<file path="src/rtl/sat_bin_loader.sv">
// sat_bin_loader
// Loads one packed SAT problem into sat_bin, starts the solve and returns
// the verdict to the host.
//
// Ports
//   clk, rst              clock, asynchronous active-low reset
//   load_start_i          request a new load (only honoured in IDLE)
//   in_valid_i/in_data_i  problem stream: nb, nv, clause words, var words
//   in_ready_o            stream word accepted when valid & ready
//   apply_ex_o            sat_bin RAMs owned by this loader
//   ram_*_c_ex_o          clause BRAM write port
//   ram_*_v_ex_o          var BRAM write port
//   start_o/bin_info_en_o one-cycle solve start, nb_all_o/nv_all_o held
//   done_i, global_*_i    sat_bin completion and verdict
//   busy_o                load/solve in progress
//   done_o, err_o         completion pulse, header-reject pulse
//   sat_o, unsat_o        verdict latched at done_o
//
// state  | meaning
// IDLE   | waiting for load_start_i
// HDR_NB | taking header word nb
// HDR_NV | taking header word nv
// CHK    | validate T = nb*cmax against both RAM depths
// WR_C   | writing T clause words at addresses 1..T
// WR_V   | writing T var words at addresses 1..T
// TAIL   | last write drains, apply_ex_o still high
// START  | hand back RAMs, issue start pulse
// RUN    | waiting for done_i
module sat_bin_loader #(
  parameter int NUM_CLAUSES_A_BIN  = 8,
  parameter int WIDTH_CLAUSES      = 16,
  parameter int WIDTH_VAR          = 12,
  parameter int ADDR_WIDTH_CLAUSES = 9,
  parameter int ADDR_WIDTH_VAR     = 9,
  parameter int IN_WIDTH           = 16
) (
  input  logic                          clk,
  input  logic                          rst,
  input  logic                          load_start_i,
  input  logic                          in_valid_i,
  input  logic [IN_WIDTH-1:0]           in_data_i,
  output logic                          in_ready_o,
  output logic                          apply_ex_o,
  output logic                          ram_we_c_ex_o,
  output logic [WIDTH_CLAUSES-1:0]      ram_din_c_ex_o,
  output logic [ADDR_WIDTH_CLAUSES-1:0] ram_addr_c_ex_o,
  output logic                          ram_we_v_ex_o,
  output logic [WIDTH_VAR-1:0]          ram_din_v_ex_o,
  output logic [ADDR_WIDTH_VAR-1:0]     ram_addr_v_ex_o,
  output logic                          start_o,
  output logic                          bin_info_en_o,
  output logic [WIDTH_CLAUSES-1:0]      nb_all_o,
  output logic [WIDTH_VAR-1:0]          nv_all_o,
  input  logic                          done_i,
  input  logic                          global_sat_i,
  input  logic                          global_unsat_i,
  output logic                          busy_o,
  output logic                          done_o,
  output logic                          sat_o,
  output logic                          unsat_o,
  output logic                          err_o
);

  // Wide enough that nb*cmax never truncates before the depth check.
  localparam int TW = WIDTH_CLAUSES + $clog2(NUM_CLAUSES_A_BIN) + 1;

  typedef enum logic [3:0] {
    S_IDLE, S_HDR_NB, S_HDR_NV, S_CHK, S_WR_C, S_WR_V, S_TAIL, S_START, S_RUN
  } state_t;

  state_t r_state, w_next;

  logic [WIDTH_CLAUSES-1:0] r_nb;
  logic [WIDTH_VAR-1:0]     r_nv;
  logic [TW-1:0]            r_total, r_cnt;
  logic                     r_apply, r_we_c, r_we_v, r_start;
  logic                     r_busy, r_done, r_sat, r_unsat, r_err;
  logic [WIDTH_CLAUSES-1:0]      r_din_c;
  logic [ADDR_WIDTH_CLAUSES-1:0] r_addr_c;
  logic [WIDTH_VAR-1:0]          r_din_v;
  logic [ADDR_WIDTH_VAR-1:0]     r_addr_v;

  logic          w_ready, w_accept, w_hdr_bad, w_last;
  logic [TW-1:0] w_total, w_cnt_inc;

  assign w_ready   = (r_state == S_HDR_NB) || (r_state == S_HDR_NV) ||
                     (r_state == S_WR_C)   || (r_state == S_WR_V);
  assign w_accept  = in_valid_i & w_ready;
  assign w_total   = TW'(r_nb) * TW'(NUM_CLAUSES_A_BIN);
  assign w_hdr_bad = (r_nb == '0) ||
                     (w_total > TW'(2**ADDR_WIDTH_CLAUSES - 1)) ||
                     (w_total > TW'(2**ADDR_WIDTH_VAR - 1));
  assign w_cnt_inc = r_cnt + TW'(1);
  assign w_last    = (w_cnt_inc == r_total);

  always_ff @(posedge clk or negedge rst) begin
    if (!rst) r_state <= S_IDLE;
    else      r_state <= w_next;
  end

  always_comb begin
    w_next = r_state;
    case (r_state)
      S_IDLE:   if (load_start_i) w_next = S_HDR_NB;
      S_HDR_NB: if (w_accept) w_next = S_HDR_NV;
      S_HDR_NV: if (w_accept) w_next = S_CHK;
      S_CHK:    w_next = w_hdr_bad ? S_IDLE : S_WR_C;
      S_WR_C:   if (w_accept && w_last) w_next = S_WR_V;
      S_WR_V:   if (w_accept && w_last) w_next = S_TAIL;
      S_TAIL:   w_next = S_START;
      S_START:  w_next = S_RUN;
      S_RUN:    if (done_i) w_next = S_IDLE;
      default:  w_next = S_IDLE;
    endcase
  end

  // All outputs are registered, so the visible TAIL/START cycles trail the
  // state by one clock: the TAIL state cycle still shows the last write.
  always_ff @(posedge clk or negedge rst) begin
    if (!rst) begin
      r_nb <= '0; r_nv <= '0; r_total <= '0; r_cnt <= '0;
      r_apply <= 1'b0; r_we_c <= 1'b0; r_we_v <= 1'b0; r_start <= 1'b0;
      r_busy <= 1'b0; r_done <= 1'b0; r_sat <= 1'b0; r_unsat <= 1'b0;
      r_err <= 1'b0;
      r_din_c <= '0; r_addr_c <= '0; r_din_v <= '0; r_addr_v <= '0;
    end else begin
      r_we_c  <= 1'b0;
      r_we_v  <= 1'b0;
      r_start <= 1'b0;
      r_done  <= 1'b0;
      r_err   <= 1'b0;
      case (r_state)
        S_IDLE: if (load_start_i) begin
          r_busy  <= 1'b1;
          r_sat   <= 1'b0;
          r_unsat <= 1'b0;
        end
        S_HDR_NB: if (w_accept) r_nb <= in_data_i[WIDTH_CLAUSES-1:0];
        S_HDR_NV: if (w_accept) r_nv <= in_data_i[WIDTH_VAR-1:0];
        S_CHK: begin
          r_cnt   <= '0;
          r_total <= w_total;
          if (w_hdr_bad) begin
            r_err  <= 1'b1;
            r_busy <= 1'b0;
          end else begin
            r_apply <= 1'b1;
          end
        end
        S_WR_C: if (w_accept) begin
          r_we_c   <= 1'b1;
          r_addr_c <= w_cnt_inc[ADDR_WIDTH_CLAUSES-1:0];
          r_din_c  <= in_data_i[WIDTH_CLAUSES-1:0];
          r_cnt    <= w_last ? '0 : w_cnt_inc;
        end
        S_WR_V: if (w_accept) begin
          r_we_v   <= 1'b1;
          r_addr_v <= w_cnt_inc[ADDR_WIDTH_VAR-1:0];
          r_din_v  <= in_data_i[WIDTH_VAR-1:0];
          r_cnt    <= w_last ? '0 : w_cnt_inc;
        end
        S_START: begin
          r_apply <= 1'b0;
          r_start <= 1'b1;
        end
        S_RUN: if (done_i) begin
          r_done  <= 1'b1;
          r_sat   <= global_sat_i;
          r_unsat <= global_unsat_i;
          r_busy  <= 1'b0;
        end
        default: ;
      endcase
    end
  end

  assign in_ready_o      = w_ready;
  assign apply_ex_o      = r_apply;
  assign ram_we_c_ex_o   = r_we_c;
  assign ram_din_c_ex_o  = r_din_c;
  assign ram_addr_c_ex_o = r_addr_c;
  assign ram_we_v_ex_o   = r_we_v;
  assign ram_din_v_ex_o  = r_din_v;
  assign ram_addr_v_ex_o = r_addr_v;
  assign start_o         = r_start;
  assign bin_info_en_o   = r_start;
  assign nb_all_o        = r_nb;
  assign nv_all_o        = r_nv;
  assign busy_o          = r_busy;
  assign done_o          = r_done;
  assign sat_o           = r_sat;
  assign unsat_o         = r_unsat;
  assign err_o           = r_err;

endmodule

</file>
<file path="config.mk">
export PLATFORM = ihp-sg13g2
export DESIGN_NAME = sat_bin_loader
export DESIGN_NICKNAME = d
export VERILOG_FILES = /design/src/rtl/sat_bin_loader.sv
export SDC_FILE = /design/constraint.sdc
export NUM_CORES = 1
export LEC_CHECK = 0
export BUFFER_PORTS_ARGS = -buffer_cell sg13g2_buf_2
export CAP_MARGIN = 10
export CORE_MARGIN = 20
export CORE_UTILIZATION = 51
export DETAILED_ROUTE_END_ITERATION = 7
export HOLD_SLACK_MARGIN = 0.12
export PLACE_DENSITY = 0.78
export REMOVE_ABC_BUFFERS = 1
export SLEW_MARGIN = 20
export SYNTH_ARGS = -nofsm -noshare
export SYNTH_HDL_FRONTEND = slang
export SYNTH_SLANG_ARGS = --single-unit
</file>
<file path="constraint.sdc">
create_clock -name clk -period 1.63 [get_ports clk]
set_input_delay 0.0815 -clock clk [delete_from_list [all_inputs] [get_ports clk]]
set_output_delay 0.0815 -clock clk [all_outputs]
set_load 0.05 [all_outputs]
</file>
<file path="ihp-sg13g2_excerpts/config.mk">
# Excerpt of ihp-sg13g2/config.mk
# The design's config.mk overrides what is set with ?=.
export DONT_USE_CELLS += \
sg13g2_lgcp_1 \
sg13g2_sighold \
sg13g2_slgcp_1 \
sg13g2_dfrbp_2
export CORE_MARGIN ?= 17.5
export PLACE_DENSITY ?= 0.65
export MIN_ROUTING_LAYER    ?= Metal2
export MAX_ROUTING_LAYER    ?= Metal5
</file>
<file path="ihp-sg13g2_excerpts/tech.lef">
# Excerpt of ihp-sg13g2/lef/sg13g2_tech.lef
LAYER Metal1
  TYPE ROUTING ;
  DIRECTION HORIZONTAL ;
  PITCH 0.42 ;
  WIDTH 0.16 ;
END Metal1
LAYER Metal2
  TYPE ROUTING ;
  DIRECTION VERTICAL ;
  PITCH 0.48 ;
  WIDTH 0.20 ;
END Metal2
LAYER Metal3
  TYPE ROUTING ;
  DIRECTION HORIZONTAL ;
  PITCH 0.42 ;
  WIDTH 0.20 ;
END Metal3
LAYER Metal4
  TYPE ROUTING ;
  DIRECTION VERTICAL ;
  PITCH 0.48 ;
  WIDTH 0.20 ;
END Metal4
LAYER Metal5
  TYPE ROUTING ;
  DIRECTION HORIZONTAL ;
  PITCH 0.42 ;
  WIDTH 0.20 ;
END Metal5
# Excerpt of ihp-sg13g2/lef/sg13g2_stdcell.lef
SITE CoreSite
  CLASS CORE ;
  SIZE 0.48 BY 3.78 ;
END CoreSite
</file>
<file path="ihp-sg13g2_excerpts/setRC.tcl">
# Excerpt of ihp-sg13g2/setRC.tcl
# kohm/um and pF/um, for estimates until the routed wires are extracted.
set_layer_rc -layer Metal2 -resistance 2.53519E-03 -capacitance 1.69121E-04
set_layer_rc -layer Metal3 -resistance 1.54329E-03 -capacitance 1.82832E-04
set_layer_rc -layer Metal4 -resistance 6.31424E-04 -capacitance 1.66454E-04
set_layer_rc -layer Metal5 -resistance 6.84051E-04 -capacitance 8.57431E-05
set_wire_rc -signal -resistance 2.07259E-03 -capacitance 1.73072E-04
set_wire_rc -clock -resistance 2.48603E-03 -capacitance 1.44812E-04
</file>
<file path="ihp-sg13g2_excerpts/cells.lib">
/* An excerpt, not the whole library; the values are those that the flow read. Cells: for some kinds
   of gate, the type with the most instances after synthesis of run 1. It also covers part of the
   worst setup path after layout of run 1. Some of that path's arcs have their delay table, with
   only the index points near the path's slews and loads. Of an arc's conditions, only those that
   set its delay on the path are kept. Further tables are examples, with their first few index
   points only. Everything else is left out. */
/* ihp-sg13g2/lib/sg13g2_stdcell_typ_1p20V_25C.lib */
library (sg13g2_stdcell_typ_1p20V_25C) {
  delay_model : table_lookup;
  capacitive_load_unit (1,pf);
  leakage_power_unit : "1pW";
  time_unit : "1ns";
  voltage_unit : "1V";
  input_threshold_pct_fall : 50;
  input_threshold_pct_rise : 50;
  nom_temperature : 25;
  nom_voltage : 1.2;
  output_threshold_pct_fall : 50;
  output_threshold_pct_rise : 50;
  slew_lower_threshold_pct_fall : 20;
  slew_lower_threshold_pct_rise : 20;
  slew_upper_threshold_pct_fall : 80;
  slew_upper_threshold_pct_rise : 80;
  operating_conditions (sg13g2_stdcell_typ_1p20V_25C) {
    process : 1;
    temperature : 25;
    voltage : 1.2;
  }
  lu_table_template (TIMING_DELAY_7x7ds1) {
    variable_1 : input_net_transition;
    variable_2 : total_output_net_capacitance;
  }
  power_lut_template (passive_POWER_7x1ds1) {
    variable_1 : input_transition_time;
  }
  cell (sg13g2_buf_2) {
    area : 9.072;
    pin (X) {
      direction : "output";
      function : "A";
      timing () {
        related_pin : "A";
        timing_sense : positive_unate;
        timing_type : combinational;
        cell_fall (TIMING_DELAY_7x7ds1) {
          index_1 ("0.0186, 0.0966, 0.174");
          index_2 ("0.001, 0.0468");
          values ( \
            "0.0610477, 0.122568", \
            "0.0973287, 0.160149", \
            "0.121182, 0.185907" \
          );
        }
      }
    }
    pin (A) {
      direction : "input";
      capacitance : 0.00261926;
    }
  }
  cell (sg13g2_dfrbpq_1) {
    area : 48.9888;
    cell_leakage_power : 510.516;
    pin (Q) {
      direction : "output";
      function : "IQ";
      timing () {
        related_pin : "CLK";
        timing_sense : non_unate;
        timing_type : rising_edge;
        cell_rise (TIMING_DELAY_7x7ds1) {
          index_1 ("0.0186, 0.0966");
          index_2 ("0.001, 0.0234");
          values ( \
            "0.156312, 0.221556", \
            "0.193883, 0.259702" \
          );
        }
      }
    }
    pin (CLK) {
      direction : "input";
      capacitance : 0.00276968;
      internal_power () {
        rise_power (passive_POWER_7x1ds1) {
          index_1 ("0.0186, 0.0966");
          values ( \
            "0.0110468, 0.0106605" \
          );
        }
      }
    }
    pin (D) {
      direction : "input";
      capacitance : 0.00141962;
    }
    pin (RESET_B) {
      direction : "input";
      capacitance : 0.00508666;
    }
    ff (IQ,IQN) {
      clear : "RESET_B'";
      clocked_on : "CLK";
      next_state : "D";
    }
  }
  cell (sg13g2_mux2_1) {
    area : 18.144;
    cell_leakage_power : 246.339;
    pin (X) {
      direction : "output";
      function : "(!S*A0)+(S*A1)";
    }
    pin (A0) {
      direction : "input";
      capacitance : 0.00278055;
    }
    pin (A1) {
      direction : "input";
      capacitance : 0.00288461;
    }
    pin (S) {
      direction : "input";
      capacitance : 0.00505031;
    }
  }
  cell (sg13g2_nand2_1) {
    area : 7.2576;
    cell_leakage_power : 81.2456;
    pin (Y) {
      direction : "output";
      function : "!(A*B)";
    }
    pin (A) {
      direction : "input";
      capacitance : 0.00288593;
    }
    pin (B) {
      direction : "input";
      capacitance : 0.00297812;
    }
  }
  cell (sg13g2_nand4_1) {
    area : 10.8864;
    pin (Y) {
      direction : "output";
      function : "!(A*B*C*D)";
      timing () {
        related_pin : "D";
        timing_sense : negative_unate;
        timing_type : combinational;
        cell_fall (TIMING_DELAY_7x7ds1) {
          index_1 ("0.0186, 0.0966, 0.174");
          index_2 ("0.001, 0.0234, 0.039");
          values ( \
            "0.0829563, 0.26089, 0.383439", \
            "0.108794, 0.289985, 0.412895", \
            "0.1265, 0.313436, 0.436884" \
          );
        }
      }
    }
    pin (A) {
      direction : "input";
      capacitance : 0.00287103;
    }
    pin (B) {
      direction : "input";
      capacitance : 0.00301034;
    }
    pin (C) {
      direction : "input";
      capacitance : 0.00302907;
    }
    pin (D) {
      direction : "input";
      capacitance : 0.00299934;
    }
  }
  cell (sg13g2_nor4_2) {
    area : 21.7728;
    pin (Y) {
      direction : "output";
      function : "!(A+B+C+D)";
      timing () {
        related_pin : "D";
        timing_sense : negative_unate;
        timing_type : combinational;
        cell_fall (TIMING_DELAY_7x7ds1) {
          index_1 ("0.0186, 0.0966, 0.174");
          index_2 ("0.001, 0.0468");
          values ( \
            "0.023581, 0.0761434", \
            "0.047281, 0.122949", \
            "0.0596324, 0.158041" \
          );
        }
      }
    }
    pin (A) {
      direction : "input";
      capacitance : 0.00575888;
    }
    pin (B) {
      direction : "input";
      capacitance : 0.00571716;
    }
    pin (C) {
      direction : "input";
      capacitance : 0.00567206;
    }
    pin (D) {
      direction : "input";
      capacitance : 0.00553397;
    }
  }
  cell (sg13g2_o21ai_1) {
    area : 9.072;
    cell_leakage_power : 126.64;
    pin (Y) {
      direction : "output";
      function : "!((A1+A2)*B1)";
    }
    pin (A1) {
      direction : "input";
      capacitance : 0.00337155;
    }
    pin (A2) {
      direction : "input";
      capacitance : 0.0033406;
    }
    pin (B1) {
      direction : "input";
      capacitance : 0.00320963;
    }
  }
  cell (sg13g2_or4_1) {
    area : 14.5152;
    pin (X) {
      direction : "output";
      function : "(A+B+C+D)";
      timing () {
        related_pin : "D";
        timing_sense : positive_unate;
        timing_type : combinational;
        cell_fall (TIMING_DELAY_7x7ds1) {
          index_1 ("0.0186, 0.0966");
          index_2 ("0.001, 0.0234");
          values ( \
            "0.140717, 0.227439", \
            "0.166576, 0.253652" \
          );
        }
      }
    }
    pin (A) {
      direction : "input";
      capacitance : 0.00258785;
    }
    pin (B) {
      direction : "input";
      capacitance : 0.00249715;
    }
    pin (C) {
      direction : "input";
      capacitance : 0.00246439;
    }
    pin (D) {
      direction : "input";
      capacitance : 0.00238229;
    }
  }
  cell (sg13g2_xnor2_1) {
    area : 14.5152;
    pin (Y) {
      direction : "output";
      function : "!(A^B)";
      timing () {
        related_pin : "B";
        timing_sense : positive_unate;
        timing_type : combinational;
        when : "A";
        cell_fall (TIMING_DELAY_7x7ds1) {
          index_1 ("0.0186, 0.0966");
          index_2 ("0.001, 0.0234");
          values ( \
            "0.0719399, 0.16319", \
            "0.103958, 0.197621" \
          );
        }
      }
    }
    pin (A) {
      direction : "input";
      capacitance : 0.00562179;
    }
    pin (B) {
      direction : "input";
      capacitance : 0.00508831;
    }
  }
}
</file>
# After elaboration in Yosys (flattened, before gate mapping)
# Index checks and enable logic that the tools add are counted.
[totals]
reg_bits = 123
in_bits = 23
out_inout_bits = 85
wordCells = 91
[op_classes]
addsub = 1
order_cmp = 1
eq_ne = 18
muxes = 30
n_bitwise = 1
reduce_logical = 22
[ops]
columns = ["operator", "n"]
rows = [
  ["20-bit 2-to-1 mux", 2],
  ["20-bit one-hot mux with 2 select lines", 1],
  ["4-bit one-hot mux with 9 select lines", 1],
  ["4-bit 2-to-1 mux", 6],
  ["20-bit by 1-bit adder with 20-bit output, second input constant", 1],
  ["20-bit by 19-bit == test with 1-bit output", 1],
  ["19-bit by 9-bit > comparator with 1-bit output, second input constant", 1],
  ["4-bit by 3-bit == test with 1-bit output, second input constant", 4],
  ["16-bit logical NOT", 1],
  ["1-bit 2-to-1 mux", 15],
  ["2-bit inequality test, second input constant", 6],
  ["2-bit AND reduction", 6],
  ["4-bit by 2-bit == test with 1-bit output, second input constant", 2],
  ["2-bit by 1-bit inequality test with 1-bit output, second input constant", 3],
  ["1-bit one-hot mux with 2 select lines", 3],
  ["6-bit AND reduction", 1],
  ["2-bit nonzero test", 3],
  ["1-bit logical OR", 5],
  ["4-bit by 1-bit == test with 1-bit output, second input constant", 1],
  ["4-bit == test, second input constant", 1],
  ["4-bit logical NOT", 1],
  ["4-bit AND reduction", 1],
  ["3-bit 2-to-1 mux", 1],
  ["1-bit one-hot mux with 3 select lines", 1],
  ["other kinds (5)", 5],
]

# Longest topological paths before layout
# Gate-level depths: netlist of run 1.
[depth]
word_depth = 8
depth_mapped = 12
mapped_depth_nobuf = 7

# Least setup slack after synthesis of run 1
# Ideal clock, no wire load.
[synth_path]
path_kind = "register -> register"
startpoint = "reg r_cnt[1]"
endpoint = "reg r_cnt[11]"
setup_ps = 130
t_arrival_ps = 1519
required_ps = 1500
path_slack_ps = -18
path_stages_with_launch = 12
n_path_buf = 4
synth_period_minus_slack_ps = 1648
path_cell_list = "dfrbpq_1 buf_8 nand4_1 buf_2 nor3_1 mux2_1 a221oi_1 nand4_1 buf_4 nor3_2 buf_8 nor3_2"
[synth_between]
elab_chain_cells = 5
[synth_rtl]
columns = ["item", "line_no", "source"]
rows = [
  ["start, declared", "75", "logic [TW-1:0] r_total, r_cnt;"],
  ["start signal, assigned", "154", "r_cnt <= w_last ? '0 : w_cnt_inc;"],
  ["start signal, assigned", "160", "r_cnt <= w_last ? '0 : w_cnt_inc;"],
  ["20-bit by 1-bit adder with 20-bit output (*)", "93", "assign w_cnt_inc = r_cnt + TW'(1);"],
  ["20-bit by 19-bit == test with 1-bit output", "94", "assign w_last = (w_cnt_inc == r_total);"],
  ["20-bit 2-to-1 mux (*)", "154, 160", ""],
  ["20-bit 2-to-1 mux (*)", "150, 156", ""],
  ["20-bit one-hot mux with 2 select lines (*)", "132", "case (r_state)"],
]
# Mark *: on every way between the ends. The rest lies on a longest branch, timed or not. The select of a mux whose other input is x is not followed.
# A chain may end at the register's enable or synchronous reset.

# Worst setup path in the final report of run 1
[layout_path]
startpoint = "reg r_cnt[3]"
endpoint = "reg r_cnt[3]"
# Same word-level chain as after synthesis.

# The excerpt's cells in the synthesized netlist of run 1
[synth_cells_by_type]
columns = ["cell_type", "n", "total_area_um2"]
rows = [
  ["dfrbpq_1", 123, 6025.6],
  ["mux2_1", 77, 1397.1],
  ["nand2_1", 35, 254.0],
  ["o21ai_1", 29, 263.1],
  ["xnor2_1", 21, 304.8],
  ["nand4_1", 12, 130.6],
  ["buf_2", 8, 72.6],
  ["nor4_2", 1, 21.8],
  ["or4_1", 1, 14.5],
  ["types not in the excerpt (25)", 200, 2093.6],
  ["total", 507, 10577.8],
]

# Slew, load and delay along the final worst setup path of run 1
# Loads are pin plus wire capacitance. Wire resistance can move a delay away from a plain table lookup.
[layout_launch]
path_kind = "register -> register"
launch_clk_at_ns = 0.3739
[layout_arcs]
columns = ["cell_type", "arc", "edges", "wire_delay_in_ns", "in_slew_ns", "fanout", "load_cap_pF", "arc_delay_ns"]
rows = [
  ["dfrbpq_1", "CLK -> Q", "rise -> rise", 0.0000, 0.0231, 2, 0.0105, 0.1862],
  ["nand4_1", "D -> Y", "rise -> fall", 0.0002, 0.0520, 1, 0.0078, 0.1484],
  ["buf_4", "A -> X", "fall -> fall", 0.0001, 0.1211, 4, 0.0297, 0.1277],
  ["buf_8", "A -> X", "fall -> fall", 0.0008, 0.0391, 4, 0.0147, 0.0776],
  ["or4_1", "D -> X", "fall -> fall", 0.0002, 0.0217, 2, 0.0083, 0.1701],
  ["buf_2", "A -> X", "fall -> fall", 0.0001, 0.0572, 2, 0.0143, 0.0970],
  ["xnor2_1", "B -> Y", "fall -> fall", 0.0003, 0.0349, 1, 0.0122, 0.1243],
  ["nor3_2", "B -> Y", "fall -> rise", 0.0002, 0.0912, 1, 0.0108, 0.1321],
  ["nand4_1", "D -> Y", "rise -> fall", 0.0002, 0.1143, 2, 0.0094, 0.1809],
  ["buf_4", "A -> X", "fall -> fall", 0.0001, 0.1495, 6, 0.0303, 0.1376],
  ["buf_8", "A -> X", "fall -> fall", 0.0003, 0.0407, 3, 0.0142, 0.0782],
  ["buf_1", "A -> X", "fall -> fall", 0.0001, 0.0216, 1, 0.0076, 0.0702],
  ["nor3_2", "B -> Y", "fall -> rise", 0.0001, 0.0326, 1, 0.0096, 0.1076],
  ["nor4_2", "D -> Y", "rise -> fall", 0.0001, 0.0954, 1, 0.0021, 0.0487],
]
[layout_capture]
t_arrival_ns = 2.0632
required_ns = 1.8786
path_slack_ns = -0.1845

==> summary.md, run 1 <==
| Metric | Value |
|---|---|
| Cells after synthesis | `roughly 500` |
| Actual slew at the worst max-slew pin | `330 ps` |
| Core region area | `approximately 20000 um^2` |
| Dpl cell area | `approximately 12000 um^2` |
| IO buf count | `between 100 and 150` |
| Sequential cell area | `6030 um^2` |
| Worst slew margin relative to its limit | `~87%` |
| Multiplexer area fraction after synthesis | `approximately an eighth` |
| CP Cell Sequence | `nand4_1 -> buf_4 -> buf_8 -> or4_1 -> buf_2 -> xnor2_1 -> nor3_2 -> nand4_1 -> buf_4 -> buf_8 -> buf_1 -> nor3_2 -> nor4_2` |
| Std-Cell Rows | `37` |
| CP required | `about 1900 ps` |
| Routed len/inst | `29.0 um` |
| Sw frac | `~27%` |
| Crit start category | `register` |
| Top-count cell post-synth | `dfrbpq_1` |
| Die area | `approximately 34000 um^2` |
| Largest stage delay, worst path | `between 150 and 200 ps` |
| WHS Path Cells | `3` |
| DR DRC count | `0` |
| H-tree levels | `5` |
| Leakage | `about 510 nW` |
| Worst VDD drop | `about 8800 uV` |
| Compound-Gate Fraction of Synth Area | `around 5.8%` |
| Clk buf depth | `3` |
| # IOs | `between 100 and 150` |
| Initial Util | `approximately 53%` |
| Max-fanout violation count | `1` |
| F_max | `about 0.55 GHz` |
| Internal | `9.41 mW` |
| Post-route worst setup slack | `-185 ps` |
| DRT Pass-1 Iters | `5` |
| R2R setup slack | `-180 ps` |
| Antenna violation net count after detailed routing | `0` |
| Final GP Congestion | `approximately 0.55` |
| Status | `finished, violations left` |
| Vias in the first global route | `4772` |
| Initial antenna violation count | `0` |
| Area of the mapped netlist | `between 10000 and 15000 um^2` |
| Synth cell types | `34` |
| Largest family of logic cells by synthesized area | `simple AND/OR/NAND/NOR gates` |
| Seq/Total Area, Yosys | `57.0%` |
| Worst R2R End | `r_cnt[3]` |
| All-layer global routing usage | `8.76%` |
| Area leader, netlist | `dfrbpq_1` |
| Die width | `between 150 and 200 um` |
| CTS tree | `built` |
| Share of layout cells above drive strength 1 | `between 20% and 30%` |
| # fillers | `822` |
| Layout net count | `784` |
| Area Growth Syn to Fin | `32.9%` |
| Simple-gate area share of the yosys netlist | `between 10% and 20%` |
| Clk network pwr share | `around a third` |
| First-pass GRT wire length | `around 33000 um` |
| CP arrival | `slightly above 2000 ps` |
| Multi-input gate area | `4110 um^2` |
| Logic pwr share | `approximately a quarter` |
| Origin of the critical flop-to-flop path | `r_cnt[3]` |
| Die span in y | `184 um` |
| Most used DFF post-synth | `dfrbpq_1` |
| Pwr dens | `917 nW/um^2` |
| Vias | `approximately 4700` |
| Setup WS pre-CTS | `-198 ps` |
| Initial DRC count | `around 290` |
| Crit-path max FO | `6` |
| Slew Viols, Final | `0` |
| #FFs+latches synth | `about 120` |
| Skew-Pair Late Insertion Delay | `around 370 ps` |
| Slowest library cell on the worst path | `dfrbpq_1` |
| Syn Area/Cell | `20.9 um^2` |
| Final worst-path cycle share | `111%` |
| MaxCap Viol Count | `0` |
| Switching pwr | `about 3.5 mW` |
| Post-DP HPWL | `between 15000 and 20000 um` |
| Clk Tree Root Cell | `buf_8` |
| Hold path endpoint | `r_state[3]` |
| Reg clk slew, reported paths | `20 ps` |
| Type of the most critical hold path | `primary input to register` |
| Design Area, Final | `14100 um^2` |
| Final Hold Vio Count | `0` |
| Setup crit end kind | `register` |
| DRT Wirelength | `22100 um` |
| Clock Skew | `22.0 ps` |
| Yosys warns | `1` |
| Hold path start | `done_i` |
| Post-synthesis xor/xnor area fraction | `~4.4%` |
| Critical setup path kind | `register to register` |
| RSZ-0062 raised after global routing | `true` |
| Failing checks | `fanout limit, setup timing` |
| Setup violators final | `18` |
| Min Tclk post-route | `~1800 ps` |
| Share of the synthesized area in the top cell type | `a little under three fifths` |
| Clk sinks | `about 120` |
| Clock buffer count from CTS | `49` |
| Overflow after GRT | `0` |
| Pin count of the biggest net entering global routing | `17` |
| Vias per std cell | `6.21` |
| Worst reg2reg path depth | `13` |
| Flop pwr share | `roughly 45%` |
| N_diodes | `0` |
| Commonest cells in the synthesized netlist | `123 x dfrbpq_1, 77 x mux2_1, 35 x nand2_1` |
| TAP cells | `0` |
| Synth area leaders | `dfrbpq_1 57%, mux2_1 13%, xnor2_1 2.9%` |
how the worst max path moves through the flow:
stage | from | end | slack, ps | depth (start not counted)
6_report | r_cnt[3] | r_cnt[3] | -180 | 13
5_1_grt | r_cnt[3] | r_cnt[9] | -290 | 11
4_1_cts | r_cnt[7] | r_state[0] | -30 | 11
3_5_place_dp | r_cnt[2] | r_cnt[14] | -200 | 10
3_3_place_gp | r_cnt[7] | r_cnt[14] | -100 | 10
2_1_floorplan | r_state[1] | r_cnt[12] | -980 | 5
power groups by stage:
stage          combinational [mW]  sequential, mW  clock [mW]
3_5_place_dp                 3.04            5.76           0
4_1_cts                      3.12            5.74        4.07
5_1_grt                      3.28            5.82        4.24
3_3_place_gp                 2.97            5.74           0
2_1_floorplan                1.14            6.69           0
6_report                     3.11            5.73        4.04
cell families (layout without fill, tap and decap cells):
kind of cell | after synthesis | after routing
buffers and inverters | 55 | 312
DFF | 123 | 123
muxes | 77 | 77
AOI/OAI and AO/OA | 60 | 60
xor gates and xnor gates | 32 | 32
and+or+nand+nor | 160 | 160
sequential cells by signal (all words and copies together), names as in the netlist, 4 cells and up:
| signal | count |
|---|---|
| nb_all_o | 16 |
| ram_din_c_ex_o | 16 |
| r_cnt | 20 |
| nv_all_o | 12 |
| ram_din_v_ex_o | 12 |
| ram_addr_c_ex_o | 9 |
| ram_addr_v_ex_o | 9 |
| r_total | 16 |
| r_state | 4 |
through the flow:
stage          TNS [ps]  instances  util (%)  power, mW  hold WS (ps)
6_report          -2820        764      70.0       12.9           250
3_3_place_gp      -1250        666      59.0       8.71           243
2_1_floorplan    -32320        470         -       7.83           163
4_1_cts            -252        761      69.6       12.9           232
3_5_place_dp      -3040        666      59.0       8.80           247
5_1_grt           -4430        764      70.0       13.3           253
worst max-delay path, delay by kind of cell (launching register included):
family                 cells  cell delay, ps
buffers and inverters      6             600
XOR/XNOR                   1             120
AND/OR/NAND/NOR            6             790
flip-flops                 1             190
cell usage in the layout, fill, tap and decap left out, types with 9 or more instances in the layout:
cell	Yosys	routed
buf_2	8	125
dfrbpq_1	123	122
buf_1	20	84
mux2_1	77	76
buf_8	6	38
nand2_1	35	33
o21ai_1	29	29
nor2_1	25	23
dlygate4sd3_1	0	23
inv_1	16	21
xnor2_1	21	21
buf_16	0	16
nor3_2	11	15
a21oi_1	14	14
nand4_1	12	12
xor2_1	11	11
nor2b_1	11	11
nand3_1	10	10
a221oi_1	9	9
routing by layer:
layer	wire [um]	GRT usage, %	part of all wire, %	vias to the layer above
Metal1	-	-	-	2379
Metal2	11900	22.9	54	2203
Metal3	9360	13.1	42	160
Metal4	858	0.188	3.9	2
Metal5	27	0	0.12	-
layout make-up:
cell class / count / area share, %
sequential: 123 / 42.9
multi-input combinational: 329 / 29.2
timing repair buffer: 240 / 16.2
clock buffer: 49 / 10.7
inverter: 18 / 0.800
clock inverter: 5 / 0.194
timing repair:
item	in CTS	in global routing
endpoints found under the hold margin	70	0
setup buffers	18	26
hold buffers	23	0
endpoints found under the setup margin	18	20
pin swaps	27	16
gates resized for setup	14	12
(Power assumes the default switching activity.)
==> run 2: changes to the inputs <==
--- a/config.mk
+++ b/config.mk
@@ -8,10 +8,10 @@
 export BUFFER_PORTS_ARGS = -buffer_cell sg13g2_buf_2
 export CAP_MARGIN = 10
 export CORE_MARGIN = 20
-export CORE_UTILIZATION = 51
+export CORE_UTILIZATION = 40
+export CTS_BUF_LIST = sg13g2_buf_8 sg13g2_buf_16
 export DETAILED_ROUTE_END_ITERATION = 7
 export HOLD_SLACK_MARGIN = 0.12
-export PLACE_DENSITY = 0.78
 export REMOVE_ABC_BUFFERS = 1
 export SLEW_MARGIN = 20
 export SYNTH_ARGS = -nofsm -noshare
==> run 2 against run 1 <==
Cell count is 1.3% lower. Maximum frequency is 3.4% higher. Non-clock buffer count is 10 lower. Core utilization is 16 points lower. Critical path depth is 2 lower. Via count is 4.4% lower. Clock skew is 7.0 ps lower. Combinational power is 1% lower. Clock power hardly changed. First-iteration DRC count is 23% lower. Highest routed layer is now Metal4. The flow still finishes with violations (fanout limit, setup timing). Largest power group unchanged.
==> summary.md, run 2 (synthesized netlist as in run 1, its figures left out) <==
| Metric | Value |
|---|---|
| Reg clk slew, reported paths | `20 ps (about the same)` |
| Fin util | `54.1% (-16 points)` |
| Crit-path max FO | `6 (unchanged)` |
| WL Metal4 | `493 um (-43%)` |
| Initial DRC count | `222 (-23%)` |
| Final Instance Count excl. Fillers | `754 (-1.3%)` |
| R2R setup slack | `-120 ps (+60 ps)` |
| N_diodes | `0 (unchanged)` |
| Pwr dens | `921 nW/um^2 (+0.46%)` |
| Actual slew at the worst max-slew pin | `355 ps (+24.5 ps)` |
| Status | `finished, violations left` |
| Final Hold Vio Count | `0 (unchanged)` |
| MaxCap Viol Count | `0 (unchanged)` |
| Setup WS pre-CTS | `-95.3 ps (+103 ps)` |
| Wl on Metal2 | `11400 um (-3.8%)` |
| Routed len/inst | `28.6 um (-1.3%)` |
| Overflow after GRT | `0 (unchanged)` |
| Critical setup path kind | `register to register` |
| CP delay by family, top | `simple AND/OR/NAND/NOR gates` |
| Core region area | `25800 um^2 (+28%)` |
| Most frequent cells in the layout | `123 x dfrbpq_1, 123 x buf_2, 77 x mux2_1` |
| Worst VDD drop | `13600 uV (+55%)` |
| Antenna violation net count after detailed routing | `0 (unchanged)` |
| CTS tree | `built` |
| Vias in the first global route | `4810 (+0.80%)` |
| CP arrival | `1990 ps (-70 ps)` |
| Setup crit end kind | `register` |
| IO buf count | `107 (unchanged)` |
| Final TNS setup | `-1760 ps (+1060 ps)` |
| All-layer global routing usage | `7.07% (-1.7 points)` |
| Dpl cell area | `11900 um^2 (+0.72%)` |
| Design Area, Final | `13900 um^2 (-0.80%)` |
| Hold path endpoint | `ram_addr_v_ex_o[0]` |
| Type of the most critical hold path | `register to register` |
| Hold_ws | `278 ps (+28.6 ps)` |
| Min Tclk post-route | `1750 ps (-60.0 ps)` |
| Slew Viols, Final | `0 (unchanged)` |
| CP Buf/Inv Count | `4 (-2)` |
| # IOs | `108 (unchanged)` |
| Placed cell count | `671 (+0.75%)` |
| Clk buf depth | `3 (unchanged)` |
| Die area | `41100 um^2 (+21%)` |
| Layout net count | `774 (-1.3%)` |
| Final GP Congestion | `0.552 (+0.64%)` |
| Clock buffer count from CTS | `49 (unchanged)` |
| Crit start category | `register` |
| Clock Skew | `15.0 ps (-7.02 ps)` |
| DRT Wirelength | `21600 um (-2.6%)` |
| Die width | `203 um (+10%)` |
| Pin count of the biggest net entering global routing | `17 (unchanged)` |
| Slowest library cell on the worst path | `nor4_1` |
| Origin of the critical flop-to-flop path | `r_cnt[2]` |
| Die span in y | `203 um (+10%)` |
| First-pass GRT wire length | `33200 um (-0.84%)` |
| Share of layout cells above drive strength 1 | `26.8% (-0.83 points)` |
| DR DRC count | `0 (unchanged)` |
| CP required | `1870 ps (about the same)` |
| Area Growth Syn to Fin | `31.8%` |
| Setup violators final | `18 (unchanged)` |
| CP Cell Sequence | `nand4_1 -> buf_2 -> buf_2 -> nor2_1 -> a22oi_1 -> nor4_1 -> nand4_1 -> buf_4 -> nor3_2 -> buf_8 -> nor3_2` |
| DRT Pass-1 Iters | `4 (-1)` |
| Clk Tree Root Cell | `buf_8` |
| Max FFs per register | `20 (unchanged)` |
| F_max | `0.570 GHz (+3.4%)` |
| Post-route worst setup slack | `-125 ps (+60.0 ps)` |
| Largest register by flop count | `r_cnt` |
| Initial Util | `41.1% (-12 points)` |
| WHS Path Cells | `2 (-1)` |
| Largest stage delay, worst path | `220 ps (+30 ps)` |
| Skew-Pair Late Insertion Delay | `370 ps (about the same)` |
| Clk sinks | `123 (unchanged)` |
| Post-DP HPWL | `16400 um (+3.5%)` |
| Max-fanout violation count | `1 (unchanged)` |
| H-tree levels | `5 (unchanged)` |
| Worst R2R End | `r_cnt[16]` |
| Final worst-path cycle share | `108% (-3.7 points)` |
| Total power | `12.8 mW (-0.34%)` |
| Vias per std cell | `6.02 (-3.1%)` |
| Hold path start | `ram_addr_v_ex_o[0]` |
| Failing checks | `fanout limit, setup timing` |
| Worst slew margin relative to its limit | `85.9% (-0.98 points)` |
| WL Metal3 | `9630 um (+2.9%)` |
| TAP cells | `0 (unchanged)` |
| Std-Cell Rows | `42 (+14%)` |
| RSZ-0062 raised after global routing | `true` |
| Worst reg2reg path depth | `11 (-2)` |
| Leakage | `854 nW (+68%)` |
| Initial antenna violation count | `0 (unchanged)` |
| Vias | `4536 (-4.4%)` |
## run 2: worst max path at each step
stage          startpoint          to  slack [ps]  cells after the start
4_1_cts          r_cnt[1]    r_cnt[7]         -90                     11
2_1_floorplan  r_state[1]   r_cnt[12]        -980                      5
3_5_place_dp     r_cnt[2]   r_cnt[16]        -100                     10
5_1_grt          r_cnt[2]  r_state[1]        -290                     11
6_report         r_cnt[2]   r_cnt[16]        -120                     11
3_3_place_gp     r_cnt[2]   r_cnt[14]        -100                     10
## run 2: metal layers
layer,global-route usage [%],part of all wire [%],vias to the layer above
Metal2,17.5,53,2074
Metal4,0.0858,2.3,0
Metal5,0,0,-
Metal1,-,-,2370
Metal3,11.4,45,92
## run 2: layout make-up
cell class | count | area, um^2
clock buffers | 49 | 1500
flip-flops and latches | 123 | 6030
clock inverters | 5 | 27.2
fillers | 1360 | 11800
repair buffers | 230 | 2210
multi-input cells | 329 | 4070
inverters | 18 | 112
## run 2: worst register-to-register path, delay by kind of cell (launching register included)
family / cells / stage delay (ps)
flip-flops: 1 / 180
AO/OA/AOI/OAI: 1 / 100
AND/OR/NAND/NOR: 6 / 830
buffers and inverters: 4 / 510
## run 2: repair_timing
| item | CTS | global route |
|---|---|---|
| pin swaps | 12 | 21 |
| endpoints found under the hold margin | 70 | 0 |
| setup buffers | 7 | 1 |
| gates cloned | 0 | 0 |
| resized for setup | 6 | 5 |
| setup endpoints to repair | 18 | 20 |
| hold buffers | 22 | 0 |
## run 2: where the power goes
group / switching (mW) / internal, mW / total (mW)
clock network: 1.13 / 2.91 / 4.04
registers: 0.421 / 5.31 / 5.73
logic: 1.88 / 1.19 / 3.07
total: 3.44 / 9.41 / 12.8
==> run 3: changes to the inputs <==
==> constraint.sdc (replaced) <==
create_clock -name clk -period 1.9 [get_ports clk]
set_input_delay 0.095 -clock clk [delete_from_list [all_inputs] [get_ports clk]]
set_output_delay 0.095 -clock clk [all_outputs]
set_load 0.05 [all_outputs]
==> run 3 against run 2 <==
The run ends with fanout limit unresolved. Cell count shrank 2.1%. Total power decreased by 14%. Design area shrank 1.4%. Largest cell class unchanged. Global-route usage fell by 0.061 points. Critical endpoint is now r_cnt[7].
==> summary.md, run 3 (synthesized netlist as in run 1, its figures left out) <==
| Metric | Value |
|---|---|
| Status | `finished, violations left` |
| Worst slew margin relative to its limit | `86.8% (+0.91 points)` |
| Final worst-path cycle share | `94.6% (-13 points)` |
| First-pass GRT wire length | `33100 um (-0.37%)` |
| Share of layout cells above drive strength 1 | `26.4% (-0.37 points)` |
| Routed len/inst | `29.1 um (+1.7%)` |
| CP Cell Sequence | `nand4_1 -> buf_2 -> buf_1 -> o21ai_1 -> a21oi_1 -> nor4_1 -> nand4_1 -> buf_1 -> nor3_2 -> buf_2 -> nor3_2` |
| Std-Cell Rows | `42 (unchanged)` |
| All-layer global routing usage | `7.01% (-0.061 points)` |
| Initial Util | `41.1% (unchanged)` |
| Origin of the critical flop-to-flop path | `r_cnt[3]` |
| Leakage | `862 nW (+0.92%)` |
| Setup crit end kind | `register` |
| Clk sinks | `123 (unchanged)` |
| Initial antenna violation count | `0 (unchanged)` |
| Post-DP HPWL | `16400 um (-0.33%)` |
| Final GP Congestion | `0.543 (-1.6%)` |
| Clock Skew | `11.4 ps (-3.56 ps)` |
| Type of the most critical hold path | `primary input to register` |
| # IOs | `108 (unchanged)` |
| Core region area | `25800 um^2 (unchanged)` |
| Antenna violation net count after detailed routing | `0 (unchanged)` |
| Pwr dens | `801 nW/um^2 (-13%)` |
| Die span in y | `203 um (unchanged)` |
| Min Tclk post-route | `1800 ps (+42.2 ps)` |
| # fillers | `1371 (+0.81%)` |
| CP required | `2150 ps (+280 ps)` |
| Setup violators final | `0 (-18)` |
| H-tree levels | `5 (unchanged)` |
| Max FFs per register | `20 (unchanged)` |
| Reg clk slew, reported paths | `20 ps (about the same)` |
| Largest register by flop count | `r_cnt` |
| Slew Viols, Final | `0 (unchanged)` |
| Max-fanout violation count | `1 (unchanged)` |
| Overflow after GRT | `0 (unchanged)` |
| Worst VDD drop | `10200 uV (-25%)` |
| Failing checks | `fanout limit` |
| Largest stage delay, worst path | `210 ps (about the same)` |
| DRT Wirelength | `21400 um (-0.51%)` |
| Critical setup path kind | `register to register` |
| Slowest library cell on the worst path | `dfrbpq_2` |
| Clock buffer count from CTS | `49 (unchanged)` |
| DRT Pass-1 Iters | `4 (unchanged)` |
| Most frequent cells in the layout | `121 x dfrbpq_1, 121 x buf_2, 76 x mux2_1` |
| Hold_ws | `255 ps (-23.6 ps)` |
| Vias | `4517 (-0.42%)` |
| Area Growth Syn to Fin | `29.9%` |
| Vias per std cell | `6.12 (+1.7%)` |
| CP arrival | `2040 ps (+50 ps)` |
| Total power | `11.0 mW (-14%)` |
| Crit start category | `register` |
| CTS tree | `built` |
| N_diodes | `0 (unchanged)` |
| Die width | `203 um (unchanged)` |
| IO buf count | `107 (unchanged)` |
| Pin count of the biggest net entering global routing | `17 (unchanged)` |
| Vias in the first global route | `4761 (-1.0%)` |
| DR DRC count | `0 (unchanged)` |
| Initial DRC count | `211 (-5.0%)` |
| CP Buf/Inv Count | `4 (unchanged)` |
| Skew-Pair Late Insertion Delay | `370 ps (about the same)` |
| Final Hold Vio Count | `0 (unchanged)` |
| TAP cells | `0 (unchanged)` |
| MaxCap Viol Count | `0 (unchanged)` |
| Clk buf depth | `3 (unchanged)` |
| Actual slew at the worst max-slew pin | `332 ps (-22.8 ps)` |
| F_max | `0.557 GHz (-2.3%)` |
| Crit-path max FO | `5 (-1)` |
| CP delay by family, top | `simple AND/OR/NAND/NOR gates` |
| Hold path start | `done_i` |
| Die area | `41100 um^2 (unchanged)` |
| Layout net count | `758 (-2.1%)` |
| Clk Tree Root Cell | `buf_8` |
| Setup crit start | `r_cnt[3]` |
[run 3: cell count changes in the layout (fill, tap and decap cells not counted), moves of 2 or more]
| cell | delta |
|---|---|
| dfrbpq_2 | +2 |
| dfrbpq_1 | -2 |
| buf_8 | -3 |
| buf_1 | -7 |
| buf_4 | -4 |
| buf_2 | -2 |
[run 3: layout make-up]
type / instances / area [um^2] / share of cell area, %
clock buffer: 49 / 1500 / 10.9
clock inverter: 5 / 27.2 / 0.198
inverter: 18 / 112 / 0.818
multi-input combinational: 329 / 4060 / 29.5
sequential: 123 / 6030 / 43.9
timing repair buffer: 214 / 2010 / 14.6
[run 3: report_power, final]
group | internal, mW | switching (mW)
combinational | 1.02 | 1.62
sequential | 4.56 | 0.359
clock | 2.50 | 0.959
total | 8.07 | 2.94
[run 3: layer usage]
layer,up-vias,wire length (um),track usage [%],part of all wire (%)
Metal1,2325,-,-,-
Metal2,2079,11500,17.9,54
Metal3,110,9270,10.9,43
Metal4,3,639,0,3.0
Metal5,-,10,0,0.047
[run 3: stage by stage]
| stage | instances | util [%] | TNS, ps | cell area, um^2 | setup WS (ps) |
|---|---|---|---|---|---|
| after floorplan | 470 | - | -15800 | 10200 | -713 |
| after global placement | 653 | 45.6 | 0 | 11700 | 35.5 |
| after detailed placement | 653 | 45.6 | -108 | 11700 | -27.3 |
| after CTS | 730 | 52.9 | 0 | 13600 | 4.66 |
| after global routing | 738 | 53.4 | -20.1 | 13700 | -8.28 |
| final | 738 | 53.4 | 0 | 13700 | 103 |
[run 3: path summary, 6_finish.rpt]
path	slack, ps	cells past startpoint	endpoint
max	100	11	r_cnt[7]
min	250	3	r_state[3]
max reg2reg	100	11	r_cnt[7]
min reg2reg	280	2	ram_addr_v_ex_o[2]
max in group asynchronous	900	5	nv_all_o[1]
min in group asynchronous	340	2	nb_all_o[11]
[run 3: worst min-delay path, delay by kind of cell]
family                 cells  cell delay [ps]
AOI/OAI and AO/OA          1               60
buffers and inverters      2              420
[run 3: repair_timing]
action / CTS / global route
setup buffers: 1 / 8
hold buffers: 22 / 0
endpoints found under the setup margin: 6 / 18
endpoints found under the hold margin: 67 / 0
resized for setup: 0 / 13
pin swaps: 1 / 9
